### src/rtl/fib_pkg.sv
// Shared definitions for the Fibonacci request scheduler: FSM state
// encoding and the default operand width / requester count.
package fib_pkg;

   typedef enum logic [1:0] {
      ST_IDLE = 2'd0,
      ST_RUN  = 2'd1,
      ST_RESP = 2'd2
   } state_t;

   localparam int FIB_WIDTH = 8;
   localparam int FIB_NREQ  = 4;

endpackage : fib_pkg

### src/rtl/fib_core.sv
// Iterative Fibonacci engine. Holds the pair (a, b) = (F(k), F(k+1)) and
// a remaining step count. Overflow is tracked per element so that the
// flag reported alongside a reflects only whether F(k) itself wrapped.
module fib_core
   import fib_pkg::*;
#(
   parameter int WIDTH = FIB_WIDTH
) (
   input  logic             clk,
   input  logic             rst,
   input  logic             load,
   input  logic [WIDTH-1:0] n,
   input  logic             step,
   output logic             done,
   output logic [WIDTH-1:0] fib,
   output logic             ovf
);

   logic [WIDTH-1:0] a_r;
   logic [WIDTH-1:0] b_r;
   logic [WIDTH-1:0] cnt_r;
   logic             ovf_a_r;
   logic             ovf_b_r;
   logic [WIDTH:0]   sum_s;

   // Widened sum so the carry-out of a+b is visible for overflow tracking.
   always_comb begin
      sum_s = {1'b0, a_r} + {1'b0, b_r};
   end

   // Engine state: load seeds (0, 1, n); each step advances one Fibonacci index.
   always_ff @(posedge clk) begin
      if (rst) begin
         a_r     <= '0;
         b_r     <= '0;
         cnt_r   <= '0;
         ovf_a_r <= 1'b0;
         ovf_b_r <= 1'b0;
      end else if (load) begin
         a_r     <= '0;
         b_r     <= {{(WIDTH-1){1'b0}}, 1'b1};
         cnt_r   <= n;
         ovf_a_r <= 1'b0;
         ovf_b_r <= 1'b0;
      end else if (step && (cnt_r != '0)) begin
         a_r     <= b_r;
         b_r     <= sum_s[WIDTH-1:0];
         ovf_a_r <= ovf_b_r;
         ovf_b_r <= ovf_b_r | sum_s[WIDTH];
         cnt_r   <= cnt_r - {{(WIDTH-1){1'b0}}, 1'b1};
      end else begin
         a_r     <= a_r;
         b_r     <= b_r;
         cnt_r   <= cnt_r;
         ovf_a_r <= ovf_a_r;
         ovf_b_r <= ovf_b_r;
      end
   end

   assign done = (cnt_r == '0);
   assign fib  = a_r;
   assign ovf  = ovf_a_r;

endmodule : fib_core

### src/rtl/fib_sched.sv
// Round-robin scheduler sharing one Fibonacci engine among NREQ requesters.
// A request is accepted only in IDLE (ack is a same-cycle pulse), the engine
// then iterates in RUN, and the result is held in RESP until the consumer
// takes it.
module fib_sched
   import fib_pkg::*;
#(
   parameter int WIDTH = FIB_WIDTH,
   parameter int NREQ  = FIB_NREQ
) (
   input  logic                    clk,
   input  logic                    rst,
   input  logic [NREQ-1:0]         req,
   input  logic [NREQ*WIDTH-1:0]   n_in,
   output logic [NREQ-1:0]         ack,
   output logic                    rsp_valid,
   input  logic                    rsp_ready,
   output logic [$clog2(NREQ)-1:0] rsp_id,
   output logic [WIDTH-1:0]        rsp_fib,
   output logic                    rsp_ovf,
   output logic                    busy
);

   localparam int IDW = $clog2(NREQ);

   state_t           state_r;
   logic [IDW-1:0]   ptr_r;
   logic [IDW-1:0]   id_r;
   logic             rsp_valid_r;
   logic [IDW-1:0]   rsp_id_r;
   logic [WIDTH-1:0] rsp_fib_r;
   logic             rsp_ovf_r;

   logic             grant_found_s;
   logic [IDW-1:0]   grant_idx_s;
   logic [IDW-1:0]   next_ptr_s;
   logic [WIDTH-1:0] sel_n_s;
   logic             accept_s;
   logic [NREQ-1:0]  ack_s;
   logic             core_step_s;
   logic             core_done_s;
   logic [WIDTH-1:0] core_fib_s;
   logic             core_ovf_s;
   logic             busy_s;

   // Round-robin search: first asserted request at or after ptr, wrapping.
   always_comb begin
      logic [IDW-1:0] cand;
      grant_found_s = 1'b0;
      grant_idx_s   = '0;
      cand          = '0;
      for (int k = 0; k < NREQ; k++) begin
         cand = IDW'((int'(ptr_r) + k) % NREQ);
         if (!grant_found_s && req[cand]) begin
            grant_found_s = 1'b1;
            grant_idx_s   = cand;
         end else begin
            grant_found_s = grant_found_s;
         end
      end
   end

   // Pointer moves just past the granted requester, wrapping at NREQ.
   always_comb begin
      if (grant_idx_s == IDW'(NREQ - 1)) begin
         next_ptr_s = '0;
      end else begin
         next_ptr_s = grant_idx_s + IDW'(1);
      end
   end

   // Operand of the requester currently winning arbitration.
   always_comb begin
      sel_n_s = n_in[int'(grant_idx_s)*WIDTH +: WIDTH];
   end

   // Accept, ack pulse, engine step and busy; all suppressed during reset so
   // requests seen in a reset cycle are ignored.
   always_comb begin
      ack_s       = '0;
      accept_s    = 1'b0;
      core_step_s = 1'b0;
      busy_s      = 1'b0;
      if (rst) begin
         ack_s       = '0;
         accept_s    = 1'b0;
         core_step_s = 1'b0;
         busy_s      = 1'b0;
      end else begin
         accept_s           = (state_r == ST_IDLE) && grant_found_s;
         core_step_s        = (state_r == ST_RUN) && !core_done_s;
         busy_s             = (state_r != ST_IDLE);
         if (accept_s) begin
            ack_s[grant_idx_s] = 1'b1;
         end else begin
            ack_s = '0;
         end
      end
   end

   fib_core #(
      .WIDTH (WIDTH)
   ) u_core (
      .clk  (clk),
      .rst  (rst),
      .load (accept_s),
      .n    (sel_n_s),
      .step (core_step_s),
      .done (core_done_s),
      .fib  (core_fib_s),
      .ovf  (core_ovf_s)
   );

   // Control FSM with registered response payload.
   always_ff @(posedge clk) begin
      if (rst) begin
         state_r     <= ST_IDLE;
         ptr_r       <= '0;
         id_r        <= '0;
         rsp_valid_r <= 1'b0;
         rsp_id_r    <= '0;
         rsp_fib_r   <= '0;
         rsp_ovf_r   <= 1'b0;
      end else begin
         case (state_r)
            ST_IDLE: begin
               if (accept_s) begin
                  id_r    <= grant_idx_s;
                  ptr_r   <= next_ptr_s;
                  state_r <= ST_RUN;
               end else begin
                  state_r <= ST_IDLE;
               end
            end
            ST_RUN: begin
               if (core_done_s) begin
                  rsp_valid_r <= 1'b1;
                  rsp_id_r    <= id_r;
                  rsp_fib_r   <= core_fib_s;
                  rsp_ovf_r   <= core_ovf_s;
                  state_r     <= ST_RESP;
               end else begin
                  state_r <= ST_RUN;
               end
            end
            ST_RESP: begin
               if (rsp_ready) begin
                  rsp_valid_r <= 1'b0;
                  state_r     <= ST_IDLE;
               end else begin
                  state_r <= ST_RESP;
               end
            end
            default: begin
               rsp_valid_r <= 1'b0;
               state_r     <= ST_IDLE;
            end
         endcase
      end
   end

   assign ack       = ack_s;
   assign busy      = busy_s;
   assign rsp_valid = rsp_valid_r;
   assign rsp_id    = rsp_id_r;
   assign rsp_fib   = rsp_fib_r;
   assign rsp_ovf   = rsp_ovf_r;

endmodule : fib_sched

### config.mk
export PLATFORM = asap7
export DESIGN_NAME = fib_sched
export DESIGN_NICKNAME = d
export VERILOG_FILES = /design/src/rtl/fib_pkg.sv /design/src/rtl/fib_core.sv /design/src/rtl/fib_sched.sv
export SDC_FILE = /design/constraint.sdc
export NUM_CORES = 1
export LEC_CHECK = 0
export ABC_AREA = 1
export BUFFER_PORTS_ARGS = -buffer_cell BUFx2_ASAP7_75t_R
export CORE_MARGIN = 1.2
export CORE_UTILIZATION = 45
export CORNER = BC
export DETAILED_ROUTE_END_ITERATION = 8
export PLACE_DENSITY = 0.7
export REMOVE_ABC_BUFFERS = 1
export SLEW_MARGIN = 30
export SYNTH_ARGS = -nofsm -noshare
export SYNTH_HDL_FRONTEND = slang
export SYNTH_SLANG_ARGS = --single-unit
### constraint.sdc
# times in ps, capacitances in fF
create_clock -name clk -period 350 [get_ports clk]
set_input_delay 105 -clock clk [delete_from_list [all_inputs] [get_ports clk]]
set_output_delay 105 -clock clk [all_outputs]
set_load 5 [all_outputs]
==> impl_metrics.yaml, run 1 <==
timing:
  final_hold_viol_count: 0
  fin_ws_ps: -16.8
  worst_pin_slew_ps: 69.7
  max_slew_margin_pct: 78.2
  post-route-period-util_pct: 105
  rsz0062_at_grt: "yes"
  finalCriticalPeriod_ps: 367
  setup_viol: 4
  max_freq_ghz: 2.73
  finalMaxSlewViolations: 0
  fin_skew_ps: 4.09
  tns_ps: -55.1
finish:
  final_nets: 516
  multi_input_area_sq_um: 28.0
  regArea_sq_um: 12.8
  drive_above_1_share_pct: 41.1
  final_cells: 547
  nFillCells: 547
  diodes: 0
  syn_to_final_growth_pct: 25.6
run:
  maxCapViolCount: 0
synthesis:
  synth_top_cell_area_share_pct: 28.7
  ys.warnings.count: 1
  yosysUniqueCellTypes: 29
  netlist_area_sq_um: 44.8
  synth_cells: 375
  synth_common_cells: "61 x INVx1, 44 x AOI21x1, 44 x DFFHQNx1, 39 x NOR2x1, 39 x OA21x2"
  synth_flop_cell: "DFFHQNx1"
  avgSynthCellArea_sq_um: 0.119
  yosysTopAreaCell: "DFFHQNx1"
  yosysMostFrequentCell: "INVx1"
  synthArstFlopShare_pct: 0
  synth_seq_area_share_pct: 28.7
  synth-seq-cells: 44
  synth.area.top_cells: "DFFHQNx1 29%, AOI21x1 11%, OA21x2 8.9%"
outcome:
  violations: "setup timing"
  outcome: "complete, but fails checks"
die:
  dieHeight_microns: 12.4
  coreArea_sq_um: 96.1
  die_w_microns: 12.4
  rows: 36
  ioPinCount: 56
  initial_utilization_pct: 46.6
  dieArea_sq_um: 153
worst_hold_path:
  min_path_type: "flip-flop to flip-flop"
power_and_ir_drop:
  netSwitchingFraction_pct: 44.6
  seq_power_share_pct: 23.1
  clockPowerShare_pct: 12.6
  p_switching_uw: 602
  power_frac_comb_pct: 64.3
  ir_worst_vdd_v: 0.00673
  p_per_area_nw_per_um2: 24000
  p_leak_uw: 0.0369
  intPower_uw: 749
global_routing:
  grt_pass1_wl_mm: 1.47
  grt_usage_pct: 7.20
  grt_pass1_vias: 3349
  grt_max_degree: 19
  grt-ovfl-total: 0
clocking:
  cts-root-buf: "BUFx2"
  htreeDepth: 2
  cts_sinks: 44
  cts_max_path_buffers: 2
  clk_latency_ps: 42
  clk_pin_slew_ps: 32
  cts_buffers: 5
  cts_tree: "done"
route:
  drt-initial-drc-count: 36
  routed_wl_microns: 849
  ant_nets: 0
  routedWlPerCell_microns: 1.55
  drt_drc_violations_left: 0
  num_vias: 3287
  dr.pass1.iters: 4
  viasPerCell: 6.01
place:
  hpwl_microns: 684
  port_buffers: 55
  gp_congestion: 0.533
  dp.cells: 528
setup_path:
  cp.arrival_ps: 262
  cp-start-kind: "flip-flop"
  critPathCaptureType: "output pin"
  required_ps: 245
  worstSetupPathType: "flip-flop to output pin"
  crit_fanout: 5
==> routing by layer <==
layer	vias to the layer above	GRT usage, %	wire, microns
M1	1396	-	-
M2	1737	15.8	346
M3	129	14.9	404
M4	25	2.33	67
M5	0	1.84	30
M6	0	0	0
M7	-	0	0
==> cell families (layout without fill, tap and decap cells) <==
kind of cell / after synthesis / after routing / share of synthesized area (%)
AO/OA/AOI/OAI: 137 / 137 / 33.2
XOR/XNOR: 11 / 11 / 3.94
adder cells (fa/ha/maj): 3 / 3 / 1.37
buffers and inverters: 78 / 178 / 9.64
flip-flops: 44 / 44 / 28.7
AND/OR/NAND/NOR: 102 / 102 / 23.2
==> power by group through the flow <==
stage / Combinational, uW / Clock (uW) / Sequential (uW)
3_3_place_gp: 805 / 0 / 320
4_1_cts: 863 / 171 / 312
6_report: 869 / 170 / 312
2_1_floorplan: 623 / 0 / 327
5_1_grt: 909 / 176 / 316
3_5_place_dp: 812 / 0 / 320
==> worst max-delay path: stages (launching register included) <==
cell	delay [ps]
DFFHQNx1	50
BUFx6f	19
BUFx6f	13
AND2x4	15
NOR2x2	7
NAND2x1	11
BUFx3	15
OAI21x1	8
NAND2x1	14
NAND2x2	11
AOI21x1	17
NAND2x1	13
INVx1	8
BUFx3	17
==> registers in the layout, indices dropped and copies added (netlist names) <==
name / count
id_r: 2
ptr_r: 2
rsp_fib: 8
rsp_id: 2
rsp_ovf: 1
rsp_valid: 1
state_r: 2
u_core.b_r: 8
u_core.cnt_r: 8
u_core.fib: 8
u_core.ovf: 1
u_core.ovf_b_r: 1
==> layout by cell type, fill, tap and decap left out, drive strengths merged, types with 8 or more instances in the layout <==
master | Yosys | routed
OA21 | 39 | 39
BUF | 14 | 114
NAND3 | 10 | 10
DFFHQN | 44 | 44
XOR2 | 8 | 8
OAI21 | 23 | 23
AO21 | 25 | 25
NOR2 | 41 | 41
AOI21 | 44 | 44
INV | 64 | 64
NAND2 | 38 | 38
==> worst paths after layout <==
check | startpoint | cells after the start | end | slack (ps)
worst max-delay path | ptr_r[0] | 13 | ack[1] | -17
worst min register to register | u_core.ovf | 1 | rsp_ovf | 37
worst max register to register | ptr_r[0] | 16 | u_core.cnt_r[2] | 49
worst min-delay path | u_core.ovf | 1 | rsp_ovf | 37
==> what timing repair did <==
| action | in CTS | in global routing |
|---|---|---|
| hold buffers | 0 | 0 |
| setup endpoints to repair | 4 | 4 |
| setup buffers | 9 | 1 |
| gates resized for setup | 24 | 5 |
| cloned | 1 | 0 |
| pin swaps | 19 | 2 |
==> area by class of cell <==
type                       instances  area share, %
multi-input combinational        253           49.7
sequential                        44           22.8
timing repair buffer             106           16.1
inverter                          64           5.19
tap                               72           3.73
clock buffer                       8           2.41
==> metrics by stage <==
step | utilization (%) | area [sq um] | setup slack, ps | hold slack, ps | total power (uW)
after floorplan | - | 43.3 | -54.6 | 34.3 | 950
after CTS | 58.3 | 56.0 | -12.3 | 37.4 | 1350
final | 58.5 | 56.2 | -16.8 | 36.5 | 1350
after detailed placement | 55.3 | 53.1 | -20.9 | 35.8 | 1130
after global routing | 58.5 | 56.2 | -24.4 | 41.0 | 1400
after global placement | 55.3 | 53.1 | -18.8 | 35.2 | 1120
Power figures use the tool's default switching activity.
==> run 2: changes to the inputs <==
--- a/config.mk
+++ b/config.mk
@@ -7,7 +7,7 @@
 export LEC_CHECK = 0
 export ABC_AREA = 1
 export BUFFER_PORTS_ARGS = -buffer_cell BUFx2_ASAP7_75t_R
-export CORE_MARGIN = 1.2
+export CORE_MARGIN = 1
 export CORE_UTILIZATION = 45
 export CORNER = BC
 export DETAILED_ROUTE_END_ITERATION = 8
==> run 2 against run 1 <==
  * The run still ends with setup timing unresolved
  * First-iteration DRC count grew 39%
  * Non-clock buffer count grew 8
  * Sequential cell count is the same
  * Worst setup slack lost 0.97 ps
  * Clock power shrank 22%
  * Sequential power is essentially flat
  * Critical endpoint is now ack[3]
  * Global-route usage grew 0.057 points
  * Die area shrank 6.4%
  * Core utilization shrank 0.27 points
  * Critical path type is now input pin to output pin
  * Count of clock-buffer cells in the layout shrank 2
  * Wire length shrank 2.6%
  * Critical path depth shrank 1
==> impl_metrics.yaml, run 2 (synthesis gave the netlist of run 1 again) <==
setup_path:
  critPathCaptureType: "output pin"
  r2r.worst_path.cells: 9
  r2r_start: "u_core.cnt_r[0]"
  cp-start-kind: "input pin"
  required_ps: 245
  r2r_end: "u_core.fib[1]"
  worstSetupPathType: "input pin to output pin"
  cp.arrival_ps: 263
  crit_fanout: 4
  reg2reg_slack_ps: 48
die:
  dieArea_sq_um: 143
  coreArea_sq_um: 96.6
  die_w_microns: 12.0
  ioPinCount: 56
  dieHeight_microns: 12.0
  initial_utilization_pct: 46.3
  rows: 36
timing:
  finalMaxSlewViolations: 0
  fin_skew_ps: 4.58
  fin_ws_ps: -17.8
  worst_pin_slew_ps: 77.3
  finalCriticalPeriod_ps: 368
  max_slew_margin_pct: 75.8
  worst_hold_slack_ps: 34.4
  post-route-period-util_pct: 105
  rsz0062_at_grt: "yes"
  setup_viol: 4
  tns_ps: -66.7
  final_hold_viol_count: 0
  max_freq_ghz: 2.72
clocking:
  cts_tree: "done"
  cts_max_path_buffers: 2
  cts_sinks: 44
  cts-root-buf: "BUFx2"
  htreeDepth: 2
  clk_pin_slew_ps: 33
  clk_latency_ps: 42
  cts_buffers: 5
  cts_hold_buf: 0
finish:
  drive_above_1_share_pct: 41.4
  final_cell_mix: "60 x INVx1, 58 x BUFx3, 55 x BUFx2"
  diodes: 0
  final_common_cell: "INVx1"
  syn_to_final_growth_pct: 25.7
  final_nets: 524
  final_area_sq_um: 56.3
route:
  m3_length_microns: 400
  routedWlPerCell_microns: 1.49
  drt-initial-drc-count: 50
  drt_drc_violations_left: 0
  num_vias: 3300
  dr.pass1.iters: 4
  ant_nets: 0
  routed_wl_microns: 827
  wl_m2_microns: 333
  viasPerCell: 5.95
  route.m4.wl_microns: 64
global_routing:
  grt_max_degree: 19
  grt-ovfl-total: 0
  grt_usage_pct: 7.26
  grt_pass1_vias: 3213
  grt_pass1_wl_mm: 1.41
place:
  hpwl_microns: 661
  port_buffers: 55
  placed_area_sq_um: 52.8
  gp_congestion: 0.545
  place_ws_ps: -23.5
power_and_ir_drop:
  p_per_area_nw_per_um2: 23400
  p_leak_uw: 0.0368
  ir_worst_vdd_v: 0.00780
  power_uw: 1320
run:
  maxCapViolCount: 0
worst_hold_path:
  hold_start: "u_core.ovf"
  holdPathStages: 1
  min_path_type: "flip-flop to flip-flop"
  holdPathEnd: "rsp_ovf"
outcome:
  violations: "setup timing"
  outcome: "complete, but fails checks"
-- run 2: changes by cell type in the layout (fill, tap and decap cells not counted), sizes merged --
cell,previous run,this run
INV,64,66
BUF,114,120
-- run 2: how the worst max path moves through the flow --
stage                  start      to  slack [ps]  cells past startpoint
floorplan           ptr_r[0]  ack[0]         -55                      9
global placement      req[3]  ack[3]         -22                     12
detailed placement    req[3]  ack[3]         -23                     12
CTS                 ptr_r[0]  ack[2]         -16                     12
global route        ptr_r[0]  ack[1]         -27                     13
finish                req[3]  ack[3]         -18                     12
-- run 2: cell type report --
cell class	count	area [sq um]
fill	540	40.3
multi-input combinational	253	27.8
sequential	44	12.8
timing repair buffer	114	9.59
inverter	64	2.89
tap	72	2.10
clock buffer	6	0.802
clock inverter	2	0.190
-- run 2: what timing repair did --
item                       CTS  global route
resized for setup           19             0
setup buffers               14             7
pin swaps                   18             7
setup endpoints to repair    4             4
-- run 2: stage by stage --
stage,instances,util [%]
after floorplan,361,-
after global placement,526,54.7
after global routing,555,58.3
after CTS,548,57.6
final,555,58.3
after detailed placement,526,54.7
-- run 2: report_power, final --
group          internal (uW)  switching [uW]
sequential               277            36.1
clock                   62.4            70.4
combinational            375             495
-- run 2: worst max-delay path: stages --
cell	delay [ps]
BUFx2	15
INVx1	9
NOR2x1	11
NOR2x1	10
NAND2x1	13
NOR2x1	15
NAND2x1	14
OAI21x1	10
NOR2x1	17
INVx2	10
AND2x2	17
BUFx6f	14
-- run 2: layer usage --
layer	track usage [%]	part of all wire [%]	vias up
M3	14.5	48	131
M6	0	0	0
M2	16.5	40	1726
M4	2.29	7.7	31
M7	0	0	-
M1	-	-	1412
M5	2.00	3.5	0
==> run 3: changes to the inputs <==
--- a/config.mk
+++ b/config.mk
@@ -13,6 +13,7 @@
 export DETAILED_ROUTE_END_ITERATION = 8
 export PLACE_DENSITY = 0.7
 export REMOVE_ABC_BUFFERS = 1
+export SKIP_LAST_GASP = 1
 export SLEW_MARGIN = 30
 export SYNTH_ARGS = -nofsm -noshare
 export SYNTH_HDL_FRONTEND = slang
==> run 3 against run 2 <==
  * The flow still finishes with violations (setup timing)
  * Via count unchanged
  * Non-clock buffer count unchanged
  * Total power unchanged
  * Critical path type unchanged
==> impl_metrics.yaml, run 3 (synthesis gave the netlist of run 1 again) <==
route:
  routedWlPerCell_microns: 1.49
  drt-initial-drc-count: 50
  ant_nets: 0
  routed_wl_microns: 827
  dr.pass1.iters: 4
  num_vias: 3300
  drt_drc_violations_left: 0
  viasPerCell: 5.95
timing:
  fin_skew_ps: 4.58
  rsz0062_at_grt: "yes"
  finalMaxSlewViolations: 0
  final_hold_viol_count: 0
  fin_ws_ps: -17.8
  worst_pin_slew_ps: 77.3
  setup_viol: 4
  tns_ps: -66.7
  finalCriticalPeriod_ps: 368
  post-route-period-util_pct: 105
  max_slew_margin_pct: 75.8
  max_freq_ghz: 2.72
setup_path:
  crit_path_max_incr_delay_ps: 17
  worstSetupPathType: "input pin to output pin"
  cp.buffers_inverters: 4
  cp.arrival_ps: 263
  crit_fanout: 4
  cp-start-kind: "input pin"
  path_cells: "BUFx2 > INVx1 > NOR2x1 > NOR2x1 > NAND2x1 > NOR2x1 > NAND2x1 > OAI21x1 > NOR2x1 > INVx2 > AND2x2 > BUFx6f"
  critPathCaptureType: "output pin"
  required_ps: 245
  cpMostUsedCell: "NOR2x1"
  cp_slowest_cell: "AND2x2"
  crit_family: "simple AND/OR/NAND/NOR gates"
outcome:
  outcome: "complete, but fails checks"
  violations: "setup timing"
global_routing:
  grt_max_degree: 19
  grt-ovfl-total: 0
  grt_pass1_vias: 3211
  grt_pass1_wl_mm: 1.41
  grt_usage_pct: 7.26
finish:
  diodes: 0
  drive_above_1_share_pct: 41.4
  syn_to_final_growth_pct: 25.7
  final_common_cell: "INVx1"
  final_nets: 524
  final_cell_mix: "60 x INVx1, 58 x BUFx3, 55 x BUFx2"
run:
  maxCapViolCount: 0
clocking:
  cts_sinks: 44
  clk_pin_slew_ps: 33
  cts-root-buf: "BUFx2"
  cts_buffers: 5
  htreeDepth: 2
  cts_tree: "done"
  cts_max_path_buffers: 2
  clk_latency_ps: 42
power_and_ir_drop:
  p_leak_uw: 0.0368
  power_uw: 1320
  p_per_area_nw_per_um2: 23400
  ir_worst_vdd_v: 0.00780
place:
  port_buffers: 55
  gp_congestion: 0.545
  hpwl_microns: 661
die:
  ioPinCount: 56
  dieArea_sq_um: 143
  rows: 36
  dieHeight_microns: 12.0
  initial_utilization_pct: 46.3
  die_w_microns: 12.0
  coreArea_sq_um: 96.6
worst_hold_path:
  min_path_type: "flip-flop to flip-flop"
==> run 3: path summary, 6_finish.rpt <==
check                  startpoint            end  slack (ps)  cells after the start
setup / recovery           req[3]         ack[3]         -18                     12
hold / removal         u_core.ovf        rsp_ovf          34                      1
setup reg to reg  u_core.cnt_r[0]  u_core.fib[1]          48                      9
hold reg to reg        u_core.ovf        rsp_ovf          34                      1
==> run 3: layout make-up <==
type,count,area (sq um)
repair buffers,114,9.59
clock buffers,6,0.802
multi-input cells,253,27.8
well taps,72,2.10
clock inverters,2,0.190
inverters,64,2.89
fillers,540,40.3
flip-flops and latches,44,12.8
==> run 3: stage by stage <==
stage | std cells | setup slack (ps) | hold WS, ps | cell area [sq um] | utilization (%)
finish | 555 | -17.8 | 34.4 | 56.3 | 58.3
global route | 555 | -27.2 | 36.7 | 56.3 | 58.3
CTS | 548 | -15.5 | 35.5 | 55.7 | 57.6
detailed placement | 526 | -23.5 | 35.5 | 52.8 | 54.7
global placement | 526 | -21.5 | 35.5 | 52.8 | 54.7
floorplan | 361 | -54.6 | 34.3 | 43.3 | -
==> run 3: what timing repair did <==
item,in CTS,in global routing
hold buffers,0,0
setup endpoints to repair,4,4
resized for setup,19,0
pin swaps,18,7
setup buffers,14,7
hold endpoints to repair,0,0
==> run 3: metal layers <==
metal	vias to the layer above	wire length, microns	track usage [%]
M4	31	64	2.29
M6	0	0	0
M3	131	400	14.5
M5	0	29	2.00
M7	-	0	0
M2	1726	333	16.5
M1	1412	-	-
==> run 3: where the power goes <==
| part | internal, uW | switching, uW | total, uW | leakage (uW) |
|---|---|---|---|---|
| Combinational | 375 | 495 | 870 | 0.0287 |
| Sequential | 277 | 36.1 | 313 | 0.00724 |
| Clock | 62.4 | 70.4 | 133 | 0.000821 |
| Total | 714 | 601 | 1320 | 0.0368 |
